`src/rtl/mem_port_arbiter.sv`:
```
// mem_port_arbiter: shares one multi-cycle backing-memory port between the
// instruction-fetch side (I, read-only) and the data side (D, read/write).
// Each access runs IDLE -> SERVE_x -> RESP -> IDLE, so an access takes at
// least three cycles and accesses are never overlapped.
// Optional build macro MEM_ARB_RR_EN: round-robin arbitration between I and D
// using a last-grant register. Without it, D always wins over I.
//
// state   | meaning
// --------+----------------------------------------------------------
// IDLE    | no access in flight; arbitrate and launch on any request
// SERVE_I | I-side access on the memory port, waiting for mem_ack_i
// SERVE_D | D-side access on the memory port, waiting for mem_ack_i
// RESP    | one-cycle completion pulse to the side that was served
module mem_port_arbiter #(
  parameter int ADDR_W = 32,
  parameter int DATA_W = 32
) (
  input  logic              clk_i,
  input  logic              rst_i,
  input  logic              i_req_i,
  input  logic [ADDR_W-1:0] i_addr_i,
  output logic [DATA_W-1:0] i_rdata_o,
  output logic              i_ack_o,
  input  logic              d_req_i,
  input  logic              d_we_i,
  input  logic [ADDR_W-1:0] d_addr_i,
  input  logic [DATA_W-1:0] d_wdata_i,
  output logic [DATA_W-1:0] d_rdata_o,
  output logic              d_ack_o,
  output logic              mem_req_o,
  output logic              mem_we_o,
  output logic [ADDR_W-1:0] mem_addr_o,
  output logic [DATA_W-1:0] mem_wdata_o,
  input  logic [DATA_W-1:0] mem_rdata_i,
  input  logic              mem_ack_i,
  output logic              stall_o,
  output logic              busy_o
);

  typedef enum logic [1:0] {
    IDLE    = 2'd0,
    SERVE_I = 2'd1,
    SERVE_D = 2'd2,
    RESP    = 2'd3
  } state_t;

  state_t state, state_nxt;
  logic   any_req;
  logic   grant_d;
  logic   resp_d;

  assign any_req = i_req_i | d_req_i;

`ifdef MEM_ARB_RR_EN
  // last_d = 1 when D held the most recent grant; reset value hands the
  // first contention to D.
  logic last_d;

  // Remember which side won each arbitration round.
  always_ff @(posedge clk_i or negedge rst_i) begin
    if (!rst_i) begin
      last_d <= 1'b0;
    end else if (state == IDLE && any_req) begin
      last_d <= grant_d;
    end
  end

  assign grant_d = d_req_i & (~i_req_i | ~last_d);
`else
  assign grant_d = d_req_i;
`endif

  // State register; reset abandons any in-flight access immediately.
  always_ff @(posedge clk_i or negedge rst_i) begin
    if (!rst_i) begin
      state <= IDLE;
    end else begin
      state <= state_nxt;
    end
  end

  // Next-state logic; mem_ack_i only matters while an access is in flight.
  always_comb begin
    state_nxt = state;
    case (state)
      IDLE: begin
        if (any_req) begin
          state_nxt = grant_d ? SERVE_D : SERVE_I;
        end
      end
      SERVE_I, SERVE_D: begin
        if (mem_ack_i) begin
          state_nxt = RESP;
        end
      end
      RESP: begin
        state_nxt = IDLE;
      end
      default: begin
        state_nxt = IDLE;
      end
    endcase
  end

  // Memory-port registers, read-data capture and served-side tracking.
  always_ff @(posedge clk_i or negedge rst_i) begin
    if (!rst_i) begin
      mem_req_o   <= 1'b0;
      mem_we_o    <= 1'b0;
      mem_addr_o  <= '0;
      mem_wdata_o <= '0;
      i_rdata_o   <= '0;
      d_rdata_o   <= '0;
      resp_d      <= 1'b0;
    end else begin
      case (state)
        IDLE: begin
          if (any_req) begin
            mem_req_o <= 1'b1;
            resp_d    <= grant_d;
            if (grant_d) begin
              mem_we_o    <= d_we_i;
              mem_addr_o  <= d_addr_i;
              mem_wdata_o <= d_wdata_i;
            end else begin
              mem_we_o   <= 1'b0;
              mem_addr_o <= i_addr_i;
            end
          end
        end
        SERVE_I: begin
          if (mem_ack_i) begin
            mem_req_o <= 1'b0;
            i_rdata_o <= mem_rdata_i;
          end
        end
        SERVE_D: begin
          if (mem_ack_i) begin
            mem_req_o <= 1'b0;
            if (!mem_we_o) begin
              d_rdata_o <= mem_rdata_i;
            end
          end
        end
        default: begin
        end
      endcase
    end
  end

  assign i_ack_o = (state == RESP) & ~resp_d;
  assign d_ack_o = (state == RESP) &  resp_d;
  assign busy_o  = (state != IDLE);
  assign stall_o = (i_req_i & ~i_ack_o) | (d_req_i & ~d_ack_o);

endmodule
```
`config.mk`:
```
export PLATFORM = ihp-sg13g2
export DESIGN_NAME = mem_port_arbiter
export DESIGN_NICKNAME = d
export VERILOG_FILES = /design/src/rtl/mem_port_arbiter.sv
export SDC_FILE = /design/constraint.sdc
export NUM_CORES = 1
export LEC_CHECK = 0
export ABC_AREA = 1
export BUFFER_PORTS_ARGS = -buffer_cell sg13g2_buf_2
export CAP_MARGIN = 10
export CORE_MARGIN = 20
export CORE_UTILIZATION = 40
export DETAILED_ROUTE_END_ITERATION = 10
export GPL_TIMING_DRIVEN = 0
export HOLD_SLACK_MARGIN = 0.06
export PLACE_DENSITY = 0.69
export SLEW_MARGIN = 15
export SYNTH_ARGS = -nofsm -noshare
export SYNTH_HDL_FRONTEND = slang
export SYNTH_SLANG_ARGS = --single-unit
```
`constraint.sdc`:
```
create_clock -name clk_i -period 1.3 [get_ports clk_i]
set_input_delay 0.13 -clock clk_i [delete_from_list [all_inputs] [get_ports clk_i]]
set_output_delay 0.13 -clock clk_i [all_outputs]
set_load 0.03 [all_outputs]
```
### Word level (Yosys, flattened, before mapping)

Cells that the tools add are included.

* input port bits: 134
* word-level logic and storage cells: 42
* register bits after elaboration: 133

* reduce and logical (&&, ||, !) cells: 10
* bitwise operators: 10
* multiplexer cells: 9
* eq/ne operators: 5

Operator list (number)
* $mux W32: 1
* $reduce_and A3 Y1: 3
* $mux W2: 3
* $pmux W2 S3: 1
* $reduce_and A2 Y1: 3
* $and A1 B1 Y1: 4
* $eq A2 B2 Y1 const B: 2
* $not A1 Y1: 4
* $reduce_bool A2 Y1: 2
* $mux W1: 3
* $eq A2 B1 Y1 const B: 1
* $logic_not A2 Y1: 1
* $ne A2 B1 Y1 const B: 1
* $ne A2 B2 Y1 const B: 1
* $or A1 B1 Y1: 2
* $pmux W1 S2: 1
* $reduce_or A2 Y1: 1

### Longest topological paths before layout

Gate-level depths: netlist (run 1).

* depth in word-level cells: 5
* gate-level depth with buffers: 7

### Least setup slack after synthesis (run 1)

Ideal clock, no wire load.

* path kind: reg-to-output
* start: register state[1]
* end: output port stall_o
* stages on the path, launching flop included: 4
* arrival time: 0.833 ns
* setup slack: 0.337 ns
* cell sequence: dfrbpq_1 > nand2_1 > nor2_1 > o21ai_1

* longest elaborated chain between the ends: 5
* elaborated cells between the ends (all ways): 8
* classes of those cells: 1 x eq/ne; 7 x bitwise

Ends and longest elaborated chain
* from (decl): line 47 `state_t state, state_nxt;`
* from (signal assigned): line 78 `state <= state_nxt;`
* $eq A2 B2 Y1: line 152 `assign d_ack_o = (state == RESP) & resp_d;`
* $and A1 B1 Y1: line 152
* via d_ack_o: line 29 `output logic d_ack_o,`
* $not A1 Y1: line 154 `assign stall_o = (i_req_i & ~i_ack_o) | (d_req_i & ~d_ack_o);`
* $and A1 B1 Y1: line 154
* $or A1 B1 Y1: line 154
* to (decl): line 36 `output logic stall_o,`

The timed path passes the listed nets, and every way through them passes these cells.

### Worst setup path in the final report (run 1)

* start: register state[1]
* end: register mem_addr_o[18]

* longest elaborated chain between the ends: 2

Ends and longest elaborated chain
* $logic_not A2 Y1: line 116 `case (state)`
* $reduce_and A2 Y1 (no line)
* to (signal assigned): line 123 `mem_addr_o <= d_addr_i;`
* to (signal assigned): line 127 `mem_addr_o <= i_addr_i;`
* to (decl): line 32 `output logic [ADDR_W-1:0] mem_addr_o,`

Every way passes these cells.
A chain may end at the register's enable or synchronous reset.

==> reports/summary.log, run 1 <==
qor: outcome.status complete, but fails checks
qor: outcome.failed_checks fanout limit
qor: critical_path.critical_path_cell_count 8
qor: critical_path.max_stage_delay 0.23 ns
qor: critical_path.worstPathCellList nor2_2 > o21ai_1 > buf_4 > buf_16 > buf_4 > buf_16 > buf_1 > o21ai_1
qor: logic_synthesis.largest_cells_by_area_after_synthesis dfrbpq_1, o21ai_1, nand2_1, mux2_1, nand2b_1
qor: logic_synthesis.post_synth_instance_area 10200 um^2
qor: logic_synthesis.netlist-cell-type-count 17
qor: sta.min_tclk_post_route 1.22 ns
qor: cts.cts.root.buffer_cell buf_8
qor: die.initial_utilization 41.4%
qor: detailed_routing.routed_len_inst 31.2 um
qor: global_route.globalRouteOverflowTotal 0
qor: sta.setup_tns 0 ns
qor: detailed_routing.vias 5755
qor: critical_path.setup.worst_path.start state[1]
qor: global_route.grt_first_pass_wirelength 46.6 mm
qor: global_route.global_route.usage.total 10.5%
qor: cts.clk_latency 0.37 ns
qor: final_layout.finalInstanceArea 16800 um^2
qor: global_route.busiest_layer Metal2
qor: final_layout.nFillCells 1076
qor: sta.timing.final.crit_share 93.6%
qor: placement.dp_hpwl 22.3 mm
qor: cts.clock_tree.htree_level_count 5
qor: logic_synthesis.yosysWarningCount 1
qor: critical_path.cp-endpoint mem_addr_o[18]
qor: power.power.ir.vdd_worst 23.4 mV
qor: critical_path.critical_path.reg2reg.endpoint mem_addr_o[18]
qor: critical_path.critPathTopFamily buffers and inverters
qor: detailed_routing.wl_metal2 17.1 mm
qor: global_route.pin_count_of_the_biggest_net_entering_global_routing 17
qor: logic_synthesis.synthesis.area_per_instance 19.8 um^2
qor: global_route.metal3_layer_usage_reported_by_global_route 15.1%
qor: cts.tritoncts built
qor: detailed_routing.average_vias_per_placed_instance 5.60
qor: final_layout.layout.cells.non_filler 1027
qor: critical_path.timing.critical_path.to_type flip-flop
qor: critical_path.path_max_fanout 8
qor: detailed_routing.metal3_wirelength 13.1 mm
qor: power.finalPower 20600 uW
qor: final_layout.antenna_cells 0
qor: sta.maxClockFrequency 822 MHz
qor: global_route.grt_pass1_vias 6052
qor: logic_synthesis.syn-instance-count 517
qor: sta.worst_slew_margin_rel 89.7%
qor: critical_path.r2r_cells 8
qor: power.power_report.internal_total 14500 uW
qor: critical_path.critical_path_data_arrival_time 1.45 ns
qor: logic_synthesis.yosysTopAreaCellShare 63.7%
qor: sta.number_of_max_fanout_violations_in_the_final_report 1
qor: die.floorplan.die.width 200 um
qor: detailed_routing.wirelength 32.0 mm
qor: cts.cts_buffers 49
qor: critical_path.crit_path_start_kind flip-flop
qor: die.num_io_pins 268
qor: placement.place_inst 837
qor: logic_synthesis.ys_ff_latch 133
qor: power.seqPwrFrac 43.3%
qor: flow_run.cap_violations 0
qor: critical_path.cp_data_required_time 1.54 ns
qor: global_route.grtUsagemetal4 1.01%
qor: power.sw_frac_of_total 29.6%
qor: logic_synthesis.yosys.area.top_type dfrbpq_1
qor: die.num_rows 41
qor: detailed_routing.drt-pass1-iter-count 4
qor: global_route.groute.layer.metal2.usage 27.5%
qor: detailed_routing.antenna_violating_nets_post_route 0
qor: power.share_comb_of_total_power 31.6%
qor: critical_path.regToRegSetupSlack 0.08 ns
qor: sta.final-setup-viol-count 0
qor: cts.clock_tree.buffer_depth 3
qor: power.switchingPower 6100 uW
qor: sta.timing.clock.skew 0.00905 ns
qor: critical_path.timing.setup.critical_path_class flip-flop to flip-flop
qor: power.p_per_area 1230 nW/um^2
qor: power.power.clock.fraction 25.1%
qor: sta.grt_setup_unrepaired true
qor: critical_path.cp_slowest_cell dfrbpq_1
qor: critical_path.critical_path.n_buffers_inverters 5
qor: detailed_routing.route.detailed.drc 0
qor: detailed_routing.dr_iter_0_viols 250
qor: cts.clock_sink_count 133
qor: logic_synthesis.synth.net_count 651
qor: sta.timing.hold.ws 0.127 ns
qor: sta.final_hold_vios 0
qor: power.cell_leakage_power 0.682 uW
qor: final_layout.nets 1158
qor: sta.worst-slew-pin-transition 0.257 ns
qor: critical_path.critical_path.reg2reg.startpoint state[1]
qor: final_layout.layout.cells.most_common buf_2
qor: min_path.min-delay-path-class input port to asynchronous set/reset pin
qor: placement.placed_inst_area 13000 um^2
qor: detailed_routing.dr_wl_metal4 1.80 mm
qor: cts.clk_pin_slew 0.02 ns
qor: die.fp.dieArea 40000 um^2
qor: final_layout.syn2layout_area_growth 64.1%
qor: placement.numPortBuffers 267
qor: die.die_y 200 um
qor: sta.report.final.slew_viol_count 0
qor: placement.gp_congestion 0.601
qor: final_layout.commonest_cells_after_routing_fill_and_taps_aside buf_2, o21ai_1, dfrbpq_1
qor: final_layout.drive_gt1_share 35.6%
qor: global_route.antenna_found_initial 0
qor: die.number_of_well_taps 0
qor: die.core_area 24700 um^2
qor: logic_synthesis.yosysSeqAreaShare 63.7%
how the worst min path moves through the flow:
stage,from,endpoint,slack (ns),depth (start not counted)
6_report,rst_i,state[0],0.13,2
5_1_grt,rst_i,state[0],0.11,2
4_1_cts,rst_i,state[0],0.11,2
3_5_place_dp,mem_addr_o[22],mem_addr_o[22],0.28,2
3_3_place_gp,mem_addr_o[10],mem_addr_o[10],0.28,2
2_1_floorplan,rst_i,d_rdata_o[0],0.23,0
flip-flops by register name (all words and copies together), names as in the netlist:
signal       cells
d_rdata_o       32
i_rdata_o       32
mem_addr_o      32
mem_req_o        1
mem_wdata_o     32
mem_we_o         1
resp_d           1
state            2
synthesized netlist by cell type:
cell      instances
nand2_2           1
buf_1             1
buf_8             4
dfrbpq_1        133
nand2b_1         33
mux2_1           32
nand3_1           1
inv_1            38
nor2b_1           1
a21o_1            1
o21ai_1         134
nor2_1            3
nor2_2            2
buf_4            12
buf_2            12
buf_16            4
nand2_1         105
power by group through the flow:
stage / Combinational, uW / Clock [uW] / Sequential [uW]
2_1_floorplan: 1940 / 0 / 10500
3_3_place_gp: 5890 / 0 / 8860
3_5_place_dp: 6130 / 0 / 8910
4_1_cts: 6420 / 5180 / 8890
5_1_grt: 6950 / 5420 / 9060
6_report: 6520 / 5160 / 8930
worst register-to-register path: cells and delay by family, from the launching register on:
family | cells | stage delay [ns]
AND/OR/NAND/NOR | 1 | 0.08
buffers and inverters | 5 | 0.61
flip-flops | 1 | 0.23
AO/OA/AOI/OAI | 2 | 0.16
kinds of logic (layout without fill, tap and decap cells):
family	Yosys count	after routing	synth area share (%)
compound gates	135	135	12.0
buf+inv	71	581	7.55
flops	133	133	63.7
mux	32	32	5.67
simple gates	146	146	11.1
per-stage QoR:
stage / util, % / setup WS, ns
after floorplan: - / 0.337
after global placement: 51.2 / -0.641
after detailed placement: 52.8 / -0.205
after CTS: 67.7 / 0.0156
after global routing: 68.0 / -0.00370
final: 68.0 / 0.0828
cell type report:
class,count,area [um^2],share of cell area (%)
Sequential cell,133,6520,38.8
Timing Repair Buffer,456,5020,29.9
Multi-Input combinational cell,313,2940,17.5
Clock buffer,49,1500,8.96
Buffer,33,566,3.37
Inverter,38,207,1.23
Clock inverter,5,27.2,0.162
repair_timing:
action | 4_1_cts | 5_1_grt
gates resized for setup | 2 | 14
hold buffers | 132 | 0
setup endpoints to repair | 24 | 60
setup buffers | 0 | 4
pin swaps | 0 | 2
hold endpoints to repair | 131 | 0
routing by layer:
layer   part of all wire, %  up-vias
Metal5                    0        -
Metal4                  5.6        0
Metal2                   53     2724
Metal3                   41      203
Metal1                    -     2828
No activity file was read; power rests on OpenSTA's default activity.
==> run 2, diff against run 1 <==
CORE_UTILIZATION = 52   (was 40)
PLACE_DENSITY = 0.87   (was 0.69)
==> run 2 against run 1 <==
The run still ends with fanout limit unresolved. Final area decreased by 0.40%. Final cell count decreased by 0.68%. Combinational power grew 4.0%. Worst setup slack worse by 0.012 ns. Non-clock buffer count decreased by 7. Wire length is 18% higher. Sequential power is 1% higher. Fmax shrank 0.94%. Global-route usage grew 4.7 points. Die area decreased by 19%. Via count grew 12%. Flip-flop and latch count stayed put. Largest cell class unchanged. Largest power group unchanged.
==> reports/summary.log, run 2 (same netlist as run 1, synthesis figures left out) <==
qor: final_layout.finalCoreUtilization 88.0% [was 68.0%]
qor: sta.fin_ws 0.0713 ns [was 0.0828 ns]
qor: global_route.metal3_layer_usage_reported_by_global_route 19.4% [was 15.1%]
qor: die.fp.dieArea 32500 um^2 [was 40000 um^2]
qor: final_layout.antenna_cells 0 [unchanged]
qor: final_layout.syn2layout_area_growth 63.4% [was 64.1%]
qor: sta.setup_tns 0 ns [unchanged]
qor: critical_path.setup.worst_path.start state[0] [was state[1]]
qor: placement.place_inst 837 [unchanged]
qor: die.initial_utilization 53.8% [was 41.4%]
qor: sta.worst-slew-pin-transition 0.281 ns [was 0.257 ns]
qor: global_route.busiest_layer Metal2 [unchanged]
qor: die.num_rows 36 [was 41]
qor: detailed_routing.vias 6441 [was 5755]
qor: cts.tritoncts built [unchanged]
qor: detailed_routing.average_vias_per_placed_instance 6.31 [was 5.60]
qor: global_route.groute.layer.metal2.usage 41.5% [was 27.5%]
qor: critical_path.path_max_fanout 8 [unchanged]
qor: flow_run.cap_violations 0 [unchanged]
qor: final_layout.layout.cells.most_common buf_2 [unchanged]
qor: sta.maxClockFrequency 814 MHz [was 822 MHz]
qor: critical_path.critical_path.reg2reg.startpoint state[0] [was state[1]]
qor: outcome.status complete, but fails checks [unchanged]
qor: die.number_of_well_taps 0 [unchanged]
qor: placement.dp_slack -0.182 ns [was -0.205 ns]
qor: sta.timing.clock.skew 0.0107 ns [was 0.00905 ns]
qor: detailed_routing.routed_len_inst 37.0 um [was 31.2 um]
qor: global_route.globalRouteOverflowTotal 0 [unchanged]
qor: sta.report.final.slew_viol_count 0 [unchanged]
qor: detailed_routing.dr_wl_metal4 4.25 mm [was 1.80 mm]
qor: detailed_routing.antenna_violating_nets_post_route 0 [unchanged]
qor: critical_path.regToRegSetupSlack 0.07 ns [was 0.08 ns]
qor: global_route.global_route.usage.total 15.2% [was 10.5%]
qor: detailed_routing.metal3_wirelength 14.1 mm [was 13.1 mm]
qor: cts.clk_latency 0.36 ns [was 0.37 ns]
qor: placement.dp_hpwl 22.0 mm [was 22.3 mm]
qor: detailed_routing.wirelength 37.8 mm [was 32.0 mm]
qor: detailed_routing.drt-pass1-iter-count 5 [was 4]
qor: placement.gp_congestion 0.624 [was 0.601]
qor: global_route.grt_pass1_vias 6333 [was 6052]
qor: sta.grt_setup_unrepaired false [was true]
qor: final_layout.drive_gt1_share 36.4% [was 35.6%]
qor: die.floorplan.die.width 180 um [was 200 um]
qor: critical_path.crit_path_start_kind flip-flop [unchanged]
qor: final_layout.layout.cells.non_filler 1020 [was 1027]
qor: global_route.pin_count_of_the_biggest_net_entering_global_routing 17 [unchanged]
qor: die.die_y 180 um [was 200 um]
qor: detailed_routing.dr_iter_0_viols 515 [was 250]
qor: critical_path.critical_path.reg2reg.endpoint i_rdata_o[23] [was mem_addr_o[18]]
qor: critical_path.critical_path_data_arrival_time 1.44 ns [was 1.45 ns]
qor: power.cell_leakage_power 0.353 uW [was 0.682 uW]
qor: sta.final_hold_vios 0 [unchanged]
qor: sta.min_tclk_post_route 1.23 ns [was 1.22 ns]
qor: global_route.grt_first_pass_wirelength 54.2 mm [was 46.6 mm]
qor: sta.worst_slew_margin_rel 88.8% [was 89.7%]
qor: sta.final-setup-viol-count 0 [unchanged]
qor: power.p_per_area 1260 nW/um^2 [was 1230 nW/um^2]
qor: power.power.ir.vdd_worst 29.0 mV [was 23.4 mV]
qor: die.num_io_pins 268 [unchanged]
qor: cts.clock_sink_count 133 [unchanged]
qor: die.core_area 19000 um^2 [was 24700 um^2]
qor: detailed_routing.route.detailed.drc 0 [unchanged]
qor: global_route.antenna_found_initial 0 [unchanged]
qor: final_layout.nFillCells 509 [was 1076]
qor: cts.cts.root.buffer_cell buf_8 [unchanged]
qor: min_path.min-delay-path-class input port to flip-flop [was input port to asynchronous set/reset pin]
qor: critical_path.timing.setup.critical_path_class flip-flop to flip-flop [unchanged]
qor: sta.number_of_max_fanout_violations_in_the_final_report 1 [unchanged]
qor: global_route.grtUsagemetal4 2.99% [was 1.01%]
qor: detailed_routing.wl_metal2 19.5 mm [was 17.1 mm]
qor: sta.timing.final.crit_share 94.5% [was 93.6%]
qor: cts.cts_buffers 49 [unchanged]
qor: critical_path.timing.critical_path.to_type flip-flop [unchanged]
qor: placement.numPortBuffers 267 [unchanged]
qor: critical_path.r2r_cells 8 [unchanged]
qor: cts.clk_pin_slew 0.03 ns [was 0.02 ns]
qor: cts.clock_tree.htree_level_count 5 [unchanged]
qor: cts.clock_tree.buffer_depth 3 [unchanged]
qor: final_layout.nets 1151 [was 1158]
qor: outcome.failed_checks fanout limit [unchanged]
qor: critical_path.cp_data_required_time 1.51 ns [was 1.54 ns]
qor: critical_path.cp-endpoint i_rdata_o[23] [was mem_addr_o[18]]
qor: final_layout.commonest_cells_after_routing_fill_and_taps_aside buf_2, o21ai_1, dfrbpq_1 [unchanged]
==> run 2: worst min-delay path by stage <==
stage | from | end | slack (ns) | depth (start not counted)
after global routing | i_addr_i[5] | mem_addr_o[5] | 0.08 | 4
after CTS | i_addr_i[5] | mem_addr_o[5] | 0.06 | 4
final | i_req_i | state[0] | 0.07 | 5
after detailed placement | i_rdata_o[3] | i_rdata_o[3] | 0.28 | 2
after floorplan | rst_i | d_rdata_o[0] | 0.23 | 0
after global placement | mem_addr_o[2] | mem_addr_o[2] | 0.28 | 2
==> run 2: timing repair <==
| item | in CTS | in global routing |
|---|---|---|
| setup buffers | 0 | 0 |
| endpoints found under the hold margin | 131 | 1 |
| endpoints found under the setup margin | 24 | 56 |
| pin swaps | 0 | 3 |
| hold buffers | 128 | 1 |
| gates cloned | 0 | 0 |
| gates resized for setup | 2 | 19 |
==> run 2: final cells by class <==
class,instances,area [um^2],area share (%)
Timing Repair Buffer,449,4950,29.6
Clock inverter,5,27.2,0.163
Inverter,38,207,1.24
Multi-Input combinational cell,313,2950,17.6
Buffer,33,566,3.39
Sequential cell,133,6520,39.0
Clock buffer,49,1500,9.00
==> run 2: power breakdown <==
part | switching, uW | internal [uW]
Clock | 1640 | 3650
Combinational | 4180 | 2600
Sequential | 809 | 8240
Total | 6630 | 14500
==> run 2: metal layers <==
metal | vias to the layer above | part of all wire, %
Metal5 | - | 0
Metal4 | 0 | 11
Metal3 | 487 | 37
Metal2 | 3146 | 52
Metal1 | 2808 | -
==> run 2: through the flow <==
stage / instance area [um^2] / hold slack, ns / power [uW]
2_1_floorplan: 10200 / 0.227 / 12500
3_5_place_dp: 13000 / 0.280 / 15000
5_1_grt: 16700 / 0.0763 / 21800
4_1_cts: 16700 / 0.0605 / 20600
6_report: 16700 / 0.0703 / 21100
3_3_place_gp: 12700 / 0.278 / 14700
==> run 2: critical path, stage by stage, from the launching register on <==
cell,delay (ns)
dfrbpq_1,0.22
inv_1,0.07
nor2_2,0.07
nand2_1,0.07
buf_4,0.09
buf_2,0.12
buf_4,0.10
buf_1,0.16
o21ai_1,0.17
==> run 3, diff against run 2 <==
CTS_BUF_LIST = sg13g2_buf_16   (was default)
==> run 3 against run 2 <==
The run still ends with fanout limit unresolved. Sequential power is essentially flat. Via count decreased by 7.8%. Combinational power shrank 3.2%. Worst setup slack better by 0.00084 ns. Final cell count down 6.1%. Register-to-register slack barely moved. Critical path depth is 2 lower. Global-route usage fell by 1.2 points. Die area is the same. Clock power up 41%. Worst hold slack gained 0.0042 ns. Fmax about the same. Critical path type unchanged. Critical endpoint is now mem_wdata_o[12]. Largest cell class unchanged.
==> reports/summary.log, run 3 (same netlist as run 1, synthesis figures left out) <==
qor: sta.worst_slew_margin_rel 88.6% [was 88.8%]
qor: cts.clock_sink_count 133 [unchanged]
qor: sta.grt_setup_unrepaired false [unchanged]
qor: outcome.failed_checks fanout limit [unchanged]
qor: die.num_io_pins 268 [unchanged]
qor: final_layout.nets 1089 [was 1151]
qor: sta.worst-slew-pin-transition 0.285 ns [was 0.281 ns]
qor: final_layout.syn2layout_area_growth 60.2% [was 63.4%]
qor: critical_path.cp_slowest_cell mux2_1 [was dfrbpq_1]
qor: flow_run.cap_violations 0 [unchanged]
qor: global_route.grt_first_pass_wirelength 49.9 mm [was 54.2 mm]
qor: final_layout.antenna_cells 0 [unchanged]
qor: critical_path.critical_path_data_arrival_time 1.38 ns [was 1.44 ns]
qor: sta.number_of_max_fanout_violations_in_the_final_report 1 [unchanged]
qor: detailed_routing.average_vias_per_placed_instance 6.20 [was 6.31]
qor: detailed_routing.drt-pass1-iter-count 5 [unchanged]
qor: cts.clk_pin_slew 0.02 ns [was 0.03 ns]
qor: critical_path.path_max_fanout 8 [unchanged]
qor: critical_path.max_stage_delay 0.26 ns [was 0.22 ns]
qor: sta.final-setup-viol-count 0 [unchanged]
qor: global_route.busiest_layer Metal2 [unchanged]
qor: global_route.metal3_layer_usage_reported_by_global_route 19.7% [was 19.4%]
qor: cts.tritoncts built [unchanged]
qor: placement.dp_slack -0.182 ns [unchanged]
qor: outcome.status complete, but fails checks [unchanged]
qor: critical_path.cp_data_required_time 1.45 ns [was 1.51 ns]
qor: detailed_routing.vias 5939 [was 6441]
qor: sta.maxClockFrequency 814 MHz [about the same]
qor: critical_path.critical_path.n_buffers_inverters 3 [was 5]
qor: sta.timing.clock.skew 0.0116 ns [was 0.0107 ns]
qor: sta.fin_ws 0.0721 ns [was 0.0713 ns]
qor: final_layout.drive_gt1_share 37.8% [was 36.4%]
qor: die.floorplan.die.width 180 um [unchanged]
qor: global_route.globalRouteOverflowTotal 0 [unchanged]
qor: detailed_routing.routed_len_inst 36.4 um [was 37.0 um]
qor: die.initial_utilization 53.8% [unchanged]
qor: critical_path.worstPathCellList nor2_2 > nand2_2 > buf_4 > buf_8 > buf_1 > mux2_1 [was inv_1 > nor2_2 > nand2_1 > buf_4 > buf_2 > buf_4 > buf_1 > o21ai_1]
qor: power.power.ir.vdd_worst 23.3 mV [was 29.0 mV]
qor: critical_path.regToRegSetupSlack 0.07 ns [about the same]
qor: critical_path.timing.critical_path.to_type flip-flop [unchanged]
qor: cts.cts_buffers 49 [unchanged]
qor: global_route.global_route.usage.total 14.0% [was 15.2%]
qor: die.fp.dieArea 32500 um^2 [unchanged]
qor: die.core_area 19000 um^2 [unchanged]
qor: critical_path.critPathTopFamily buffers and inverters [unchanged]
qor: final_layout.layout.cells.most_common buf_2 [unchanged]
qor: global_route.grtUsagemetal4 1.33% [was 2.99%]
qor: placement.numPortBuffers 267 [unchanged]
qor: detailed_routing.antenna_violating_nets_post_route 0 [unchanged]
qor: cts.clock_tree.buffer_depth 3 [unchanged]
qor: cts.clk_latency 0.29 ns [was 0.36 ns]
qor: detailed_routing.dr_iter_0_viols 328 [was 515]
qor: sta.timing.final.crit_share 94.5% [about the same]
qor: power.cell_leakage_power 0.374 uW [was 0.353 uW]
qor: global_route.pin_count_of_the_biggest_net_entering_global_routing 17 [unchanged]
qor: critical_path.crit_path_start_kind flip-flop [unchanged]
qor: global_route.antenna_found_initial 0 [unchanged]
qor: min_path.min-delay-path-class input port to flip-flop [unchanged]
qor: sta.timing.hold.ws 0.0745 ns [was 0.0703 ns]
qor: die.number_of_well_taps 0 [unchanged]
qor: detailed_routing.wirelength 34.9 mm [was 37.8 mm]
qor: power.p_per_area 1410 nW/um^2 [was 1260 nW/um^2]
qor: cts.clock_tree.htree_level_count 5 [unchanged]
qor: sta.final_hold_vios 0 [unchanged]
qor: cts.cts.root.buffer_cell buf_16 [was buf_8]
qor: sta.min_tclk_post_route 1.23 ns [about the same]
qor: placement.dp_hpwl 22.0 mm [unchanged]
qor: global_route.groute.layer.metal2.usage 37.0% [was 41.5%]
qor: die.num_rows 36 [unchanged]
qor: final_layout.commonest_cells_after_routing_fill_and_taps_aside buf_2, o21ai_1, dfrbpq_1 [unchanged]
qor: critical_path.timing.setup.critical_path_class flip-flop to flip-flop [unchanged]
qor: sta.setup_tns 0 ns [unchanged]
qor: detailed_routing.route.detailed.drc 0 [unchanged]
qor: die.die_y 180 um [unchanged]
qor: global_route.grt_pass1_vias 5922 [was 6333]
qor: sta.report.final.slew_viol_count 0 [unchanged]
qor: placement.gp_congestion 0.624 [unchanged]
==> run 3: metal layers <==
layer | up-vias | wire (um)
Metal1 | 2684 | -
Metal4 | 10 | 2770
Metal2 | 2895 | 18200
Metal3 | 350 | 13900
Metal5 | - | 36
==> run 3: power by group <==
group          switching, uW  internal (uW)  total [uW]
sequential               802           8240        9050
clock                   2020           5470        7480
combinational           4090           2470        6560
==> run 3: final cells by class <==
| class | instances | area (um^2) |
|---|---|---|
| clock inverter | 5 | 27.2 |
| multi-input combinational | 313 | 2940 |
| buffer | 33 | 566 |
| clock buffer | 49 | 2220 |
| timing repair buffer | 387 | 3910 |
| sequential | 133 | 6520 |
| inverter | 38 | 207 |
| fill | 515 | 2620 |
==> run 3: stage by stage <==
step	utilization (%)	power [uW]	instance area (um^2)	instances
global placement	66.6	14700	12700	784
floorplan	-	12500	10200	517
CTS	86.0	22600	16300	955
finish	86.2	23100	16400	958
global route	86.2	23700	16400	958
detailed placement	68.6	15000	13000	837
==> run 3: worst min-delay path, stage by stage <==
cell and delay, ns:
buf_2 0.06, o21ai_1 0.08, o21ai_1 0.05
==> run 3: final timing paths <==
kind	start	endpoint	cells after the start
worst min register to register	mem_addr_o[8]	mem_addr_o[8]	2
max in group asynchronous	rst_i	mem_wdata_o[5]	4
worst min-delay path	d_addr_i[13]	mem_addr_o[13]	3
min in group asynchronous	rst_i	mem_we_o	2
worst max register to register	state[1]	mem_wdata_o[12]	6
worst max-delay path	state[1]	mem_wdata_o[12]	6
==> run 3: repair_timing <==
item                                    in CTS  in global routing
endpoints found under the hold margin       88                  2
setup buffers                                0                  2
pin swaps                                    0                  2
endpoints found under the setup margin      24                 51
hold buffers                                64                  1
gates resized for setup                      2                 10
